===== src/rtl/position_ledger_if.sv =====
`default_nettype none
// position_ledger_if: update, query, report and status bundle for position_ledger.
// The master side drives updates and queries; the slave side (the ledger) returns reports and status.
interface position_ledger_if #(
    parameter int SYMBOL_WIDTH = 32,
    parameter int VOLUME_WIDTH = 32,
    parameter int POS_WIDTH    = 48,
    parameter int NUM_SLOTS    = 16,
    parameter int SLOT_W       = $clog2(NUM_SLOTS)
);
    logic                    upd_valid;
    logic [SYMBOL_WIDTH-1:0] upd_symbol;
    logic [VOLUME_WIDTH-1:0] upd_quantity;
    logic                    upd_side;
    logic [POS_WIDTH-2:0]    pos_limit;
    logic                    clear;
    logic                    qry_valid;
    logic [SYMBOL_WIDTH-1:0] qry_symbol;
    logic                    qry_resp_valid;
    logic                    qry_found;
    logic [POS_WIDTH-1:0]    qry_position;
    logic                    rpt_valid;
    logic [SYMBOL_WIDTH-1:0] rpt_symbol;
    logic [POS_WIDTH-1:0]    rpt_position;
    logic [SLOT_W-1:0]       rpt_slot;
    logic                    rpt_breach;
    logic                    table_full;
    logic [SLOT_W:0]         used_slots;
    logic [31:0]             drop_count;
    logic [31:0]             breach_count;

    modport master (
        output upd_valid, upd_symbol, upd_quantity, upd_side, pos_limit, clear,
               qry_valid, qry_symbol,
        input  qry_resp_valid, qry_found, qry_position, rpt_valid, rpt_symbol,
               rpt_position, rpt_slot, rpt_breach, table_full, used_slots,
               drop_count, breach_count
    );

    modport slave (
        input  upd_valid, upd_symbol, upd_quantity, upd_side, pos_limit, clear,
               qry_valid, qry_symbol,
        output qry_resp_valid, qry_found, qry_position, rpt_valid, rpt_symbol,
               rpt_position, rpt_slot, rpt_breach, table_full, used_slots,
               drop_count, breach_count
    );
endinterface
`default_nettype wire


===== src/rtl/position_ledger.sv =====
`default_nettype none
// position_ledger: per-symbol saturating net-position table with a registered update report and query port.
// Optional POSITION_LEDGER_ZERO_RECLAIM_EN frees a slot whose position returns to exactly zero on a hit.
module position_ledger #(
    parameter int SYMBOL_WIDTH = 32,
    parameter int VOLUME_WIDTH = 32,
    parameter int POS_WIDTH    = 48,
    parameter int NUM_SLOTS    = 16,
    parameter int SLOT_W       = $clog2(NUM_SLOTS)
) (
    input  wire logic        clk,
    input  wire logic        rst_n,
    position_ledger_if.slave bus
);
    localparam int EXT_W = ((POS_WIDTH > VOLUME_WIDTH) ? POS_WIDTH : VOLUME_WIDTH) + 2;
    localparam logic signed [EXT_W-1:0] C_POS_MAX =
        {{(EXT_W-POS_WIDTH+1){1'b0}}, {(POS_WIDTH-1){1'b1}}};
    localparam logic signed [EXT_W-1:0] C_NEG_MAX = -C_POS_MAX;

    logic [NUM_SLOTS-1:0]    valid_q;
    logic [SYMBOL_WIDTH-1:0] sym_q [NUM_SLOTS];
    logic [POS_WIDTH-1:0]    pos_q [NUM_SLOTS];

    logic                    s1_valid_q;
    logic [SYMBOL_WIDTH-1:0] s1_symbol_q;
    logic [VOLUME_WIDTH-1:0] s1_qty_q;
    logic                    s1_side_q;

    logic                    rpt_valid_q, rpt_breach_q;
    logic [SYMBOL_WIDTH-1:0] rpt_symbol_q;
    logic [POS_WIDTH-1:0]    rpt_position_q;
    logic [SLOT_W-1:0]       rpt_slot_q;
    logic                    qry_resp_valid_q, qry_found_q;
    logic [POS_WIDTH-1:0]    qry_position_q;
    logic [SLOT_W:0]         used_q, used_d;
    logic                    table_full_q;
    logic [31:0]             drop_q, breach_cnt_q;

    logic                    hit, free_ok, write_en, drop, alloc, reclaim, breach;
    logic [SLOT_W-1:0]       hit_idx, free_idx, wr_idx;
    logic [POS_WIDTH-1:0]    base, new_pos, abs_pos;
    logic signed [EXT_W-1:0] base_ext, qty_ext, sum;
    logic                    q_found;
    logic [POS_WIDTH-1:0]    q_pos;

    // Descending scan leaves the lowest-index free slot in free_idx.
    always_comb begin
        hit      = 1'b0;
        hit_idx  = '0;
        free_ok  = 1'b0;
        free_idx = '0;
        q_found  = 1'b0;
        q_pos    = '0;
        for (int i = NUM_SLOTS - 1; i >= 0; i--) begin
            if (valid_q[i] && (sym_q[i] == s1_symbol_q)) begin
                hit     = 1'b1;
                hit_idx = SLOT_W'(i);
            end
            if (!valid_q[i]) begin
                free_ok  = 1'b1;
                free_idx = SLOT_W'(i);
            end
            if (valid_q[i] && (sym_q[i] == bus.qry_symbol)) begin
                q_found = 1'b1;
                q_pos   = pos_q[i];
            end
        end
    end

    always_comb begin
        base     = hit ? pos_q[hit_idx] : '0;
        base_ext = {{(EXT_W-POS_WIDTH){base[POS_WIDTH-1]}}, base};
        qty_ext  = {{(EXT_W-VOLUME_WIDTH){1'b0}}, s1_qty_q};
        sum      = s1_side_q ? (base_ext - qty_ext) : (base_ext + qty_ext);
        if (sum > C_POS_MAX) begin
            new_pos = C_POS_MAX[POS_WIDTH-1:0];
        end else if (sum < C_NEG_MAX) begin
            new_pos = C_NEG_MAX[POS_WIDTH-1:0];
        end else begin
            new_pos = sum[POS_WIDTH-1:0];
        end
        abs_pos  = new_pos[POS_WIDTH-1] ? (~new_pos + 1'b1) : new_pos;
        breach   = abs_pos > {1'b0, bus.pos_limit};
        write_en = s1_valid_q && (hit || free_ok) && !bus.clear;
        drop     = s1_valid_q && !hit && !free_ok && !bus.clear;
        wr_idx   = hit ? hit_idx : free_idx;
        alloc    = write_en && !hit;
`ifdef POSITION_LEDGER_ZERO_RECLAIM_EN
        reclaim  = write_en && hit && (new_pos == '0);
`else
        reclaim  = 1'b0;
`endif
        used_d   = used_q + {{SLOT_W{1'b0}}, alloc} - {{SLOT_W{1'b0}}, reclaim};
    end

    always_ff @(posedge clk or negedge rst_n) begin
        if (!rst_n) begin
            valid_q <= '0;
            for (int i = 0; i < NUM_SLOTS; i++) begin
                sym_q[i] <= '0;
                pos_q[i] <= '0;
            end
        end else if (bus.clear) begin
            valid_q <= '0;
            for (int i = 0; i < NUM_SLOTS; i++) begin
                pos_q[i] <= '0;
            end
        end else if (write_en) begin
            valid_q[wr_idx] <= !reclaim;
            sym_q[wr_idx]   <= s1_symbol_q;
            pos_q[wr_idx]   <= new_pos;
        end
    end

    always_ff @(posedge clk or negedge rst_n) begin
        if (!rst_n) begin
            s1_valid_q  <= 1'b0;
            s1_symbol_q <= '0;
            s1_qty_q    <= '0;
            s1_side_q   <= 1'b0;
        end else begin
            s1_valid_q <= bus.upd_valid && !bus.clear;
            if (bus.upd_valid) begin
                s1_symbol_q <= bus.upd_symbol;
                s1_qty_q    <= bus.upd_quantity;
                s1_side_q   <= bus.upd_side;
            end
        end
    end

    always_ff @(posedge clk or negedge rst_n) begin
        if (!rst_n) begin
            rpt_valid_q      <= 1'b0;
            rpt_symbol_q     <= '0;
            rpt_position_q   <= '0;
            rpt_slot_q       <= '0;
            rpt_breach_q     <= 1'b0;
            qry_resp_valid_q <= 1'b0;
            qry_found_q      <= 1'b0;
            qry_position_q   <= '0;
            used_q           <= '0;
            table_full_q     <= 1'b0;
            drop_q           <= '0;
            breach_cnt_q     <= '0;
        end else if (bus.clear) begin
            rpt_valid_q      <= 1'b0;
            qry_resp_valid_q <= 1'b0;
            used_q           <= '0;
            table_full_q     <= 1'b0;
        end else begin
            rpt_valid_q      <= write_en;
            qry_resp_valid_q <= bus.qry_valid;
            used_q           <= used_d;
            table_full_q     <= (used_d == (SLOT_W+1)'(NUM_SLOTS));
            if (write_en) begin
                rpt_symbol_q   <= s1_symbol_q;
                rpt_position_q <= new_pos;
                rpt_slot_q     <= wr_idx;
                rpt_breach_q   <= breach;
            end
            if (bus.qry_valid) begin
                qry_found_q    <= q_found;
                qry_position_q <= q_pos;
            end
            if (drop && (drop_q != 32'hFFFF_FFFF)) begin
                drop_q <= drop_q + 32'd1;
            end
            if (write_en && breach && (breach_cnt_q != 32'hFFFF_FFFF)) begin
                breach_cnt_q <= breach_cnt_q + 32'd1;
            end
        end
    end

    assign bus.rpt_valid      = rpt_valid_q;
    assign bus.rpt_symbol     = rpt_symbol_q;
    assign bus.rpt_position   = rpt_position_q;
    assign bus.rpt_slot       = rpt_slot_q;
    assign bus.rpt_breach     = rpt_breach_q;
    assign bus.qry_resp_valid = qry_resp_valid_q;
    assign bus.qry_found      = qry_found_q;
    assign bus.qry_position   = qry_position_q;
    assign bus.used_slots     = used_q;
    assign bus.table_full     = table_full_q;
    assign bus.drop_count     = drop_q;
    assign bus.breach_count   = breach_cnt_q;
endmodule
`default_nettype wire


===== src/flat_wrapper.sv =====
// flat-port wrapper written by rule: the top's interface ports become plain ports
module position_ledger_flat 
#(
    parameter int SYMBOL_WIDTH = 32,
    parameter int VOLUME_WIDTH = 32,
    parameter int POS_WIDTH    = 48,
    parameter int NUM_SLOTS    = 16,
    parameter int SLOT_W       = $clog2(NUM_SLOTS)
)
  (clk, rst_n, bus_upd_valid, bus_upd_symbol, bus_upd_quantity, bus_upd_side, bus_pos_limit, bus_clear, bus_qry_valid, bus_qry_symbol, bus_qry_resp_valid, bus_qry_found, bus_qry_position, bus_rpt_valid, bus_rpt_symbol, bus_rpt_position, bus_rpt_slot, bus_rpt_breach, bus_table_full, bus_used_slots, bus_drop_count, bus_breach_count);
  position_ledger_if #(.SYMBOL_WIDTH(SYMBOL_WIDTH), .VOLUME_WIDTH(VOLUME_WIDTH), .POS_WIDTH(POS_WIDTH), .NUM_SLOTS(NUM_SLOTS), .SLOT_W(SLOT_W)) bus_i ();
  input  wire logic clk;
  input  wire logic rst_n;
  input wire logic [$bits(bus_i.upd_valid)-1:0] bus_upd_valid;
  input wire logic [$bits(bus_i.upd_symbol)-1:0] bus_upd_symbol;
  input wire logic [$bits(bus_i.upd_quantity)-1:0] bus_upd_quantity;
  input wire logic [$bits(bus_i.upd_side)-1:0] bus_upd_side;
  input wire logic [$bits(bus_i.pos_limit)-1:0] bus_pos_limit;
  input wire logic [$bits(bus_i.clear)-1:0] bus_clear;
  input wire logic [$bits(bus_i.qry_valid)-1:0] bus_qry_valid;
  input wire logic [$bits(bus_i.qry_symbol)-1:0] bus_qry_symbol;
  output wire logic [$bits(bus_i.qry_resp_valid)-1:0] bus_qry_resp_valid;
  output wire logic [$bits(bus_i.qry_found)-1:0] bus_qry_found;
  output wire logic [$bits(bus_i.qry_position)-1:0] bus_qry_position;
  output wire logic [$bits(bus_i.rpt_valid)-1:0] bus_rpt_valid;
  output wire logic [$bits(bus_i.rpt_symbol)-1:0] bus_rpt_symbol;
  output wire logic [$bits(bus_i.rpt_position)-1:0] bus_rpt_position;
  output wire logic [$bits(bus_i.rpt_slot)-1:0] bus_rpt_slot;
  output wire logic [$bits(bus_i.rpt_breach)-1:0] bus_rpt_breach;
  output wire logic [$bits(bus_i.table_full)-1:0] bus_table_full;
  output wire logic [$bits(bus_i.used_slots)-1:0] bus_used_slots;
  output wire logic [$bits(bus_i.drop_count)-1:0] bus_drop_count;
  output wire logic [$bits(bus_i.breach_count)-1:0] bus_breach_count;
  assign bus_i.upd_valid = bus_upd_valid;
  assign bus_i.upd_symbol = bus_upd_symbol;
  assign bus_i.upd_quantity = bus_upd_quantity;
  assign bus_i.upd_side = bus_upd_side;
  assign bus_i.pos_limit = bus_pos_limit;
  assign bus_i.clear = bus_clear;
  assign bus_i.qry_valid = bus_qry_valid;
  assign bus_i.qry_symbol = bus_qry_symbol;
  assign bus_qry_resp_valid = bus_i.qry_resp_valid;
  assign bus_qry_found = bus_i.qry_found;
  assign bus_qry_position = bus_i.qry_position;
  assign bus_rpt_valid = bus_i.rpt_valid;
  assign bus_rpt_symbol = bus_i.rpt_symbol;
  assign bus_rpt_position = bus_i.rpt_position;
  assign bus_rpt_slot = bus_i.rpt_slot;
  assign bus_rpt_breach = bus_i.rpt_breach;
  assign bus_table_full = bus_i.table_full;
  assign bus_used_slots = bus_i.used_slots;
  assign bus_drop_count = bus_i.drop_count;
  assign bus_breach_count = bus_i.breach_count;
  position_ledger #(.SYMBOL_WIDTH(SYMBOL_WIDTH), .VOLUME_WIDTH(VOLUME_WIDTH), .POS_WIDTH(POS_WIDTH), .NUM_SLOTS(NUM_SLOTS), .SLOT_W(SLOT_W)) u_core (.clk(clk), .rst_n(rst_n), .bus(bus_i));
endmodule

===== config.mk =====
export PLATFORM = ihp-sg13g2
export DESIGN_NAME = position_ledger_flat
export DESIGN_NICKNAME = d
export VERILOG_FILES = /design/src/rtl/position_ledger_if.sv /design/src/rtl/position_ledger.sv /design/src/flat_wrapper.sv
export SDC_FILE = /design/constraint.sdc
export NUM_CORES = 2
export LEC_CHECK = 0
export BUFFER_PORTS_ARGS = -buffer_cell sg13g2_buf_2
export CAP_MARGIN = 25
export CELL_PAD_IN_SITES_DETAIL_PLACEMENT = 0
export CELL_PAD_IN_SITES_GLOBAL_PLACEMENT = 2
export CORE_MARGIN = 20
export CORE_UTILIZATION = 47
export DETAILED_ROUTE_END_ITERATION = 10
export GPL_TIMING_DRIVEN = 0
export PLACE_DENSITY = 0.95
export SLEW_MARGIN = 20
export SYNTH_ARGS = -nofsm -noshare
export SYNTH_HDL_FRONTEND = slang
export SYNTH_SLANG_ARGS = --single-unit

===== constraint.sdc =====
create_clock -name clk -period 10.5 [get_ports clk]
set_clock_uncertainty 0.15 [all_clocks]
set_input_delay 2.1 -clock clk [delete_from_list [all_inputs] [get_ports clk]]
set_output_delay 2.1 -clock clk [all_outputs]
set_load 0.03 [all_outputs]

==> out/results.ini <==
[run_status]
status=complete, but fails checks
violations=fanout limit

[clocking]
cts.path.max_buffers=4
clkTransAtPathRegs_ns=0.03
cts_tree=done
cts_hold_buf=0
clock-sinks=1568
clock-root-buffer=buf_16
insertion_delay_ns=0.48
cts_made_buffers=245
h-tree-depth=5

[critical_path]
r2r_end=u_core.bus.breach_count[29]$_DFFE_PN0P_
worstSetupPathType=flop to flop
timing.rr.start=u_core.s1_symbol_q[27]$_DFFE_PN0P_
endpoint_kind=flop
r2r_slack_ns=0.21
cp_common_cell=buf_1
r2r_cells=60
worstSetupStartpoint=u_core.s1_symbol_q[27]$_DFFE_PN0P_
crit_path_max_fanout=8
cp-start-kind=flop
crit_path_end=u_core.bus.breach_count[29]$_DFFE_PN0P_
cpMaxStageDelayCell=buf_1
max_stage_delay_ns=0.40
cp.required_ns=10.69
cp.arrival_ns=10.48

[synthesis]
syn_avg_cell_area_sq_um=17.4
yosysSeqAreaShare_pct=42.1
netlist_instances=10500
synthDistinctLibCells=42
synth_ff_type=dfrbpq_1
syn-num-nets=10600
synth_area_sq_mm=0.183
yosys.area.top_type=dfrbpq_1
yosys_warnings=1
netlist.area_leader.share_pct=42.1
synth_seq_cells=1568
synth_area_leaders=dfrbpq_1, mux2_1, xor2_1

[floorplan]
io_pins=355
die-height_um=663
coreArea_sq_mm=0.386
start_util_pct=47.3
die-area_sq_mm=0.440
rows=164
fp.dieW_um=663
well_tap_count=0

[min_path]
min_path_type=flop to flop

[sta]
grt_setup_unrepaired=no
worstMarginPinSlew_ns=1.05
hold_viol_final=0
setup_slack_ns=0.208
layout_min_cycle_time_ns=10.29
setup_viol=0
clock.fmax_ghz=0.0972
relSlewSlack_pct=58.1
drv_slew=0
hold_slack_ns=0.137
period_share_pct=98.0
drv_fanout=1

[layout]
final_layout_size_suffix_gt1_share_pct=9.05
instances_no_fill=12000
areaGrowthSynthToFinish_pct=11.8
nets=12200

[placement]
hpwl_um=619000
portBuffers=316
pre_cts_slack_ns=-2.84
place_congestion=0.628
dp.cells=11700

[global_route]
grt_max_degree=17
grt-ovfl-total=0
first_global_vias=92700
grt_use_total_pct=21.5
antenna_found_initial=8
grt_pass1_wl_um=994000

[routing]
firstDrtPassIters=6
drt_iter0_markers=12900
drc=0
drt-total-wl_um=768000
ant_nets=0
post_drt_wl_per_cell_um=63.9
vias=100000
viasPerCell=8.34

[pwr]
power.density_mw_per_mm2=77.8
p_leak_nw=12700
total_power_w=0.0159
irDropWorstVdd_mv=6.28

[job]
cap_violations=0

layout make-up:
class | instances | area (sq um)
multi-input combinational | 7034 | 89900
antenna | 2 | 10.9
fill | 21000 | 182000
clock buffer | 249 | 11300
buffer | 1301 | 12700
timing repair buffer | 1278 | 10200
inverter | 585 | 3190
sequential | 1568 | 76800
kinds of logic after synthesis:
group	synth area share [%]
muxes	17.3
AOI/OAI and AO/OA	9.60
xor gates and xnor gates	9.18
and+or+nand+nor	13.1
DFF	42.1
buffers and inverters	8.72
power by group:
part           total [W]  internal [W]  switching (W)
registers        0.00843       0.00832       0.000104
logic            0.00201      0.000640        0.00137
clock network    0.00543       0.00345        0.00197
total             0.0159        0.0124        0.00344
placed cells by master (no fill, tap or decap), types with 195 or more instances in the layout:
master    count
buf_16      268
nand2_1     790
buf_1      1812
inv_1       583
buf_2       534
xnor2_1     502
nand3_1     195
nor4_1      252
nor2_1      271
o21ai_1     726
nand4_1     293
a22oi_1     591
xor2_1      653
dfrbpq_1   1568
a21oi_1     217
mux2_1     1380
worst min-delay path by stage:
stage	startpoint	end	slack, ns	cells after the start
after floorplan	u_core.pos_q[221]$_DFFE_PN0P_	u_core.pos_q[221]$_DFFE_PN0P_	0.12	2
after global placement	u_core.bus.qry_found$_DFFE_PN0P_	u_core.bus.qry_found$_DFFE_PN0P_	0.12	2
after detailed placement	u_core.bus.drop_count[8]$_DFFE_PN0P_	u_core.bus.drop_count[8]$_DFFE_PN0P_	0.13	1
after CTS	u_core.bus.drop_count[8]$_DFFE_PN0P_	u_core.bus.drop_count[8]$_DFFE_PN0P_	0.14	1
after global routing	u_core.bus.qry_found$_DFFE_PN0P_	u_core.bus.qry_found$_DFFE_PN0P_	0.15	2
final	u_core.bus.qry_position[35]$_DFFE_PN0P_	u_core.bus.qry_position[35]$_DFFE_PN0P_	0.14	2
synthesized netlist by cell type, types with 2 or more instances:
master	instances
nor2_2	9
inv_2	2
nor2b_1	39
a21o_1	113
nand3b_1	84
nand2b_1	181
inv_1	583
nand2_1	792
and2_1	135
a221oi_1	65
nor3_1	126
nor4_1	253
buf_8	101
nor4_2	17
or4_1	33
a21oi_1	217
nor2_1	271
xor2_1	653
a22oi_1	591
xnor2_1	502
or3_1	26
nand4_1	293
nor3_2	8
o21ai_1	726
nand2_2	7
a21oi_2	12
nor2b_2	2
buf_1	945
buf_2	146
buf_4	90
mux4_1	173
nand3_1	195
and3_2	8
and4_1	30
or2_1	54
mux2_1	1380
buf_16	19
dfrbpq_1	1568
and3_1	36
timing repair:
| action | in CTS | in global routing |
|---|---|---|
| setup endpoints to repair | 851 | 230 |
| setup buffers | 7 | 10 |
| resized for setup | 69 | 35 |
| pin swaps | 7 | 9 |
worst max-delay path: cells and delay by family, from the launching register on:
kind	cells	cell delay [ns]
AND/OR/NAND/NOR	14	2.04
AO/OA/AOI/OAI	12	2.01
multiplexers	2	0.29
buffers and inverters	31	5.29
flip-flops	1	0.20
XOR/XNOR	1	0.14
layer usage:
metal / share of wire (%) / vias to the layer above / wire [um] / GRT usage [%]
Metal5: 6.5 / - / 50000 / 4.37
Metal4: 15 / 1728 / 118000 / 7.53
Metal3: 43 / 9637 / 331000 / 34.4
Metal2: 35 / 48000 / 268000 / 40.5
Metal1: - / 40900 / - / -
through the flow:
stage	instance area [sq um]	TNS, ns	utilization, %
after floorplan	183000	0	-
after global placement	185000	-	48.0
after detailed placement	192000	-1453.80	49.8
after CTS	204000	0	52.8
after global routing	204000	0	52.8
final	204000	0	52.8
state kept, by name (all words and copies together), names as in the netlist:
register                   cells
u_core.pos_q                 768
u_core.sym_q                 512
u_core.bus.qry_position       48
u_core.bus.rpt_position       48
u_core.bus.breach_count       32
u_core.bus.drop_count         32
u_core.bus.rpt_symbol         32
u_core.s1_qty_q               32
u_core.s1_symbol_q            32
u_core.valid_q                16
u_core.bus.used_slots          5
u_core.bus.rpt_slot            4
u_core.bus.qry_found           1
u_core.bus.qry_resp_valid      1
u_core.bus.rpt_breach          1
u_core.bus.rpt_valid           1
u_core.bus.table_full          1
u_core.s1_side_q               1
u_core.s1_valid_q              1
Power figures use the tool's default switching activity.
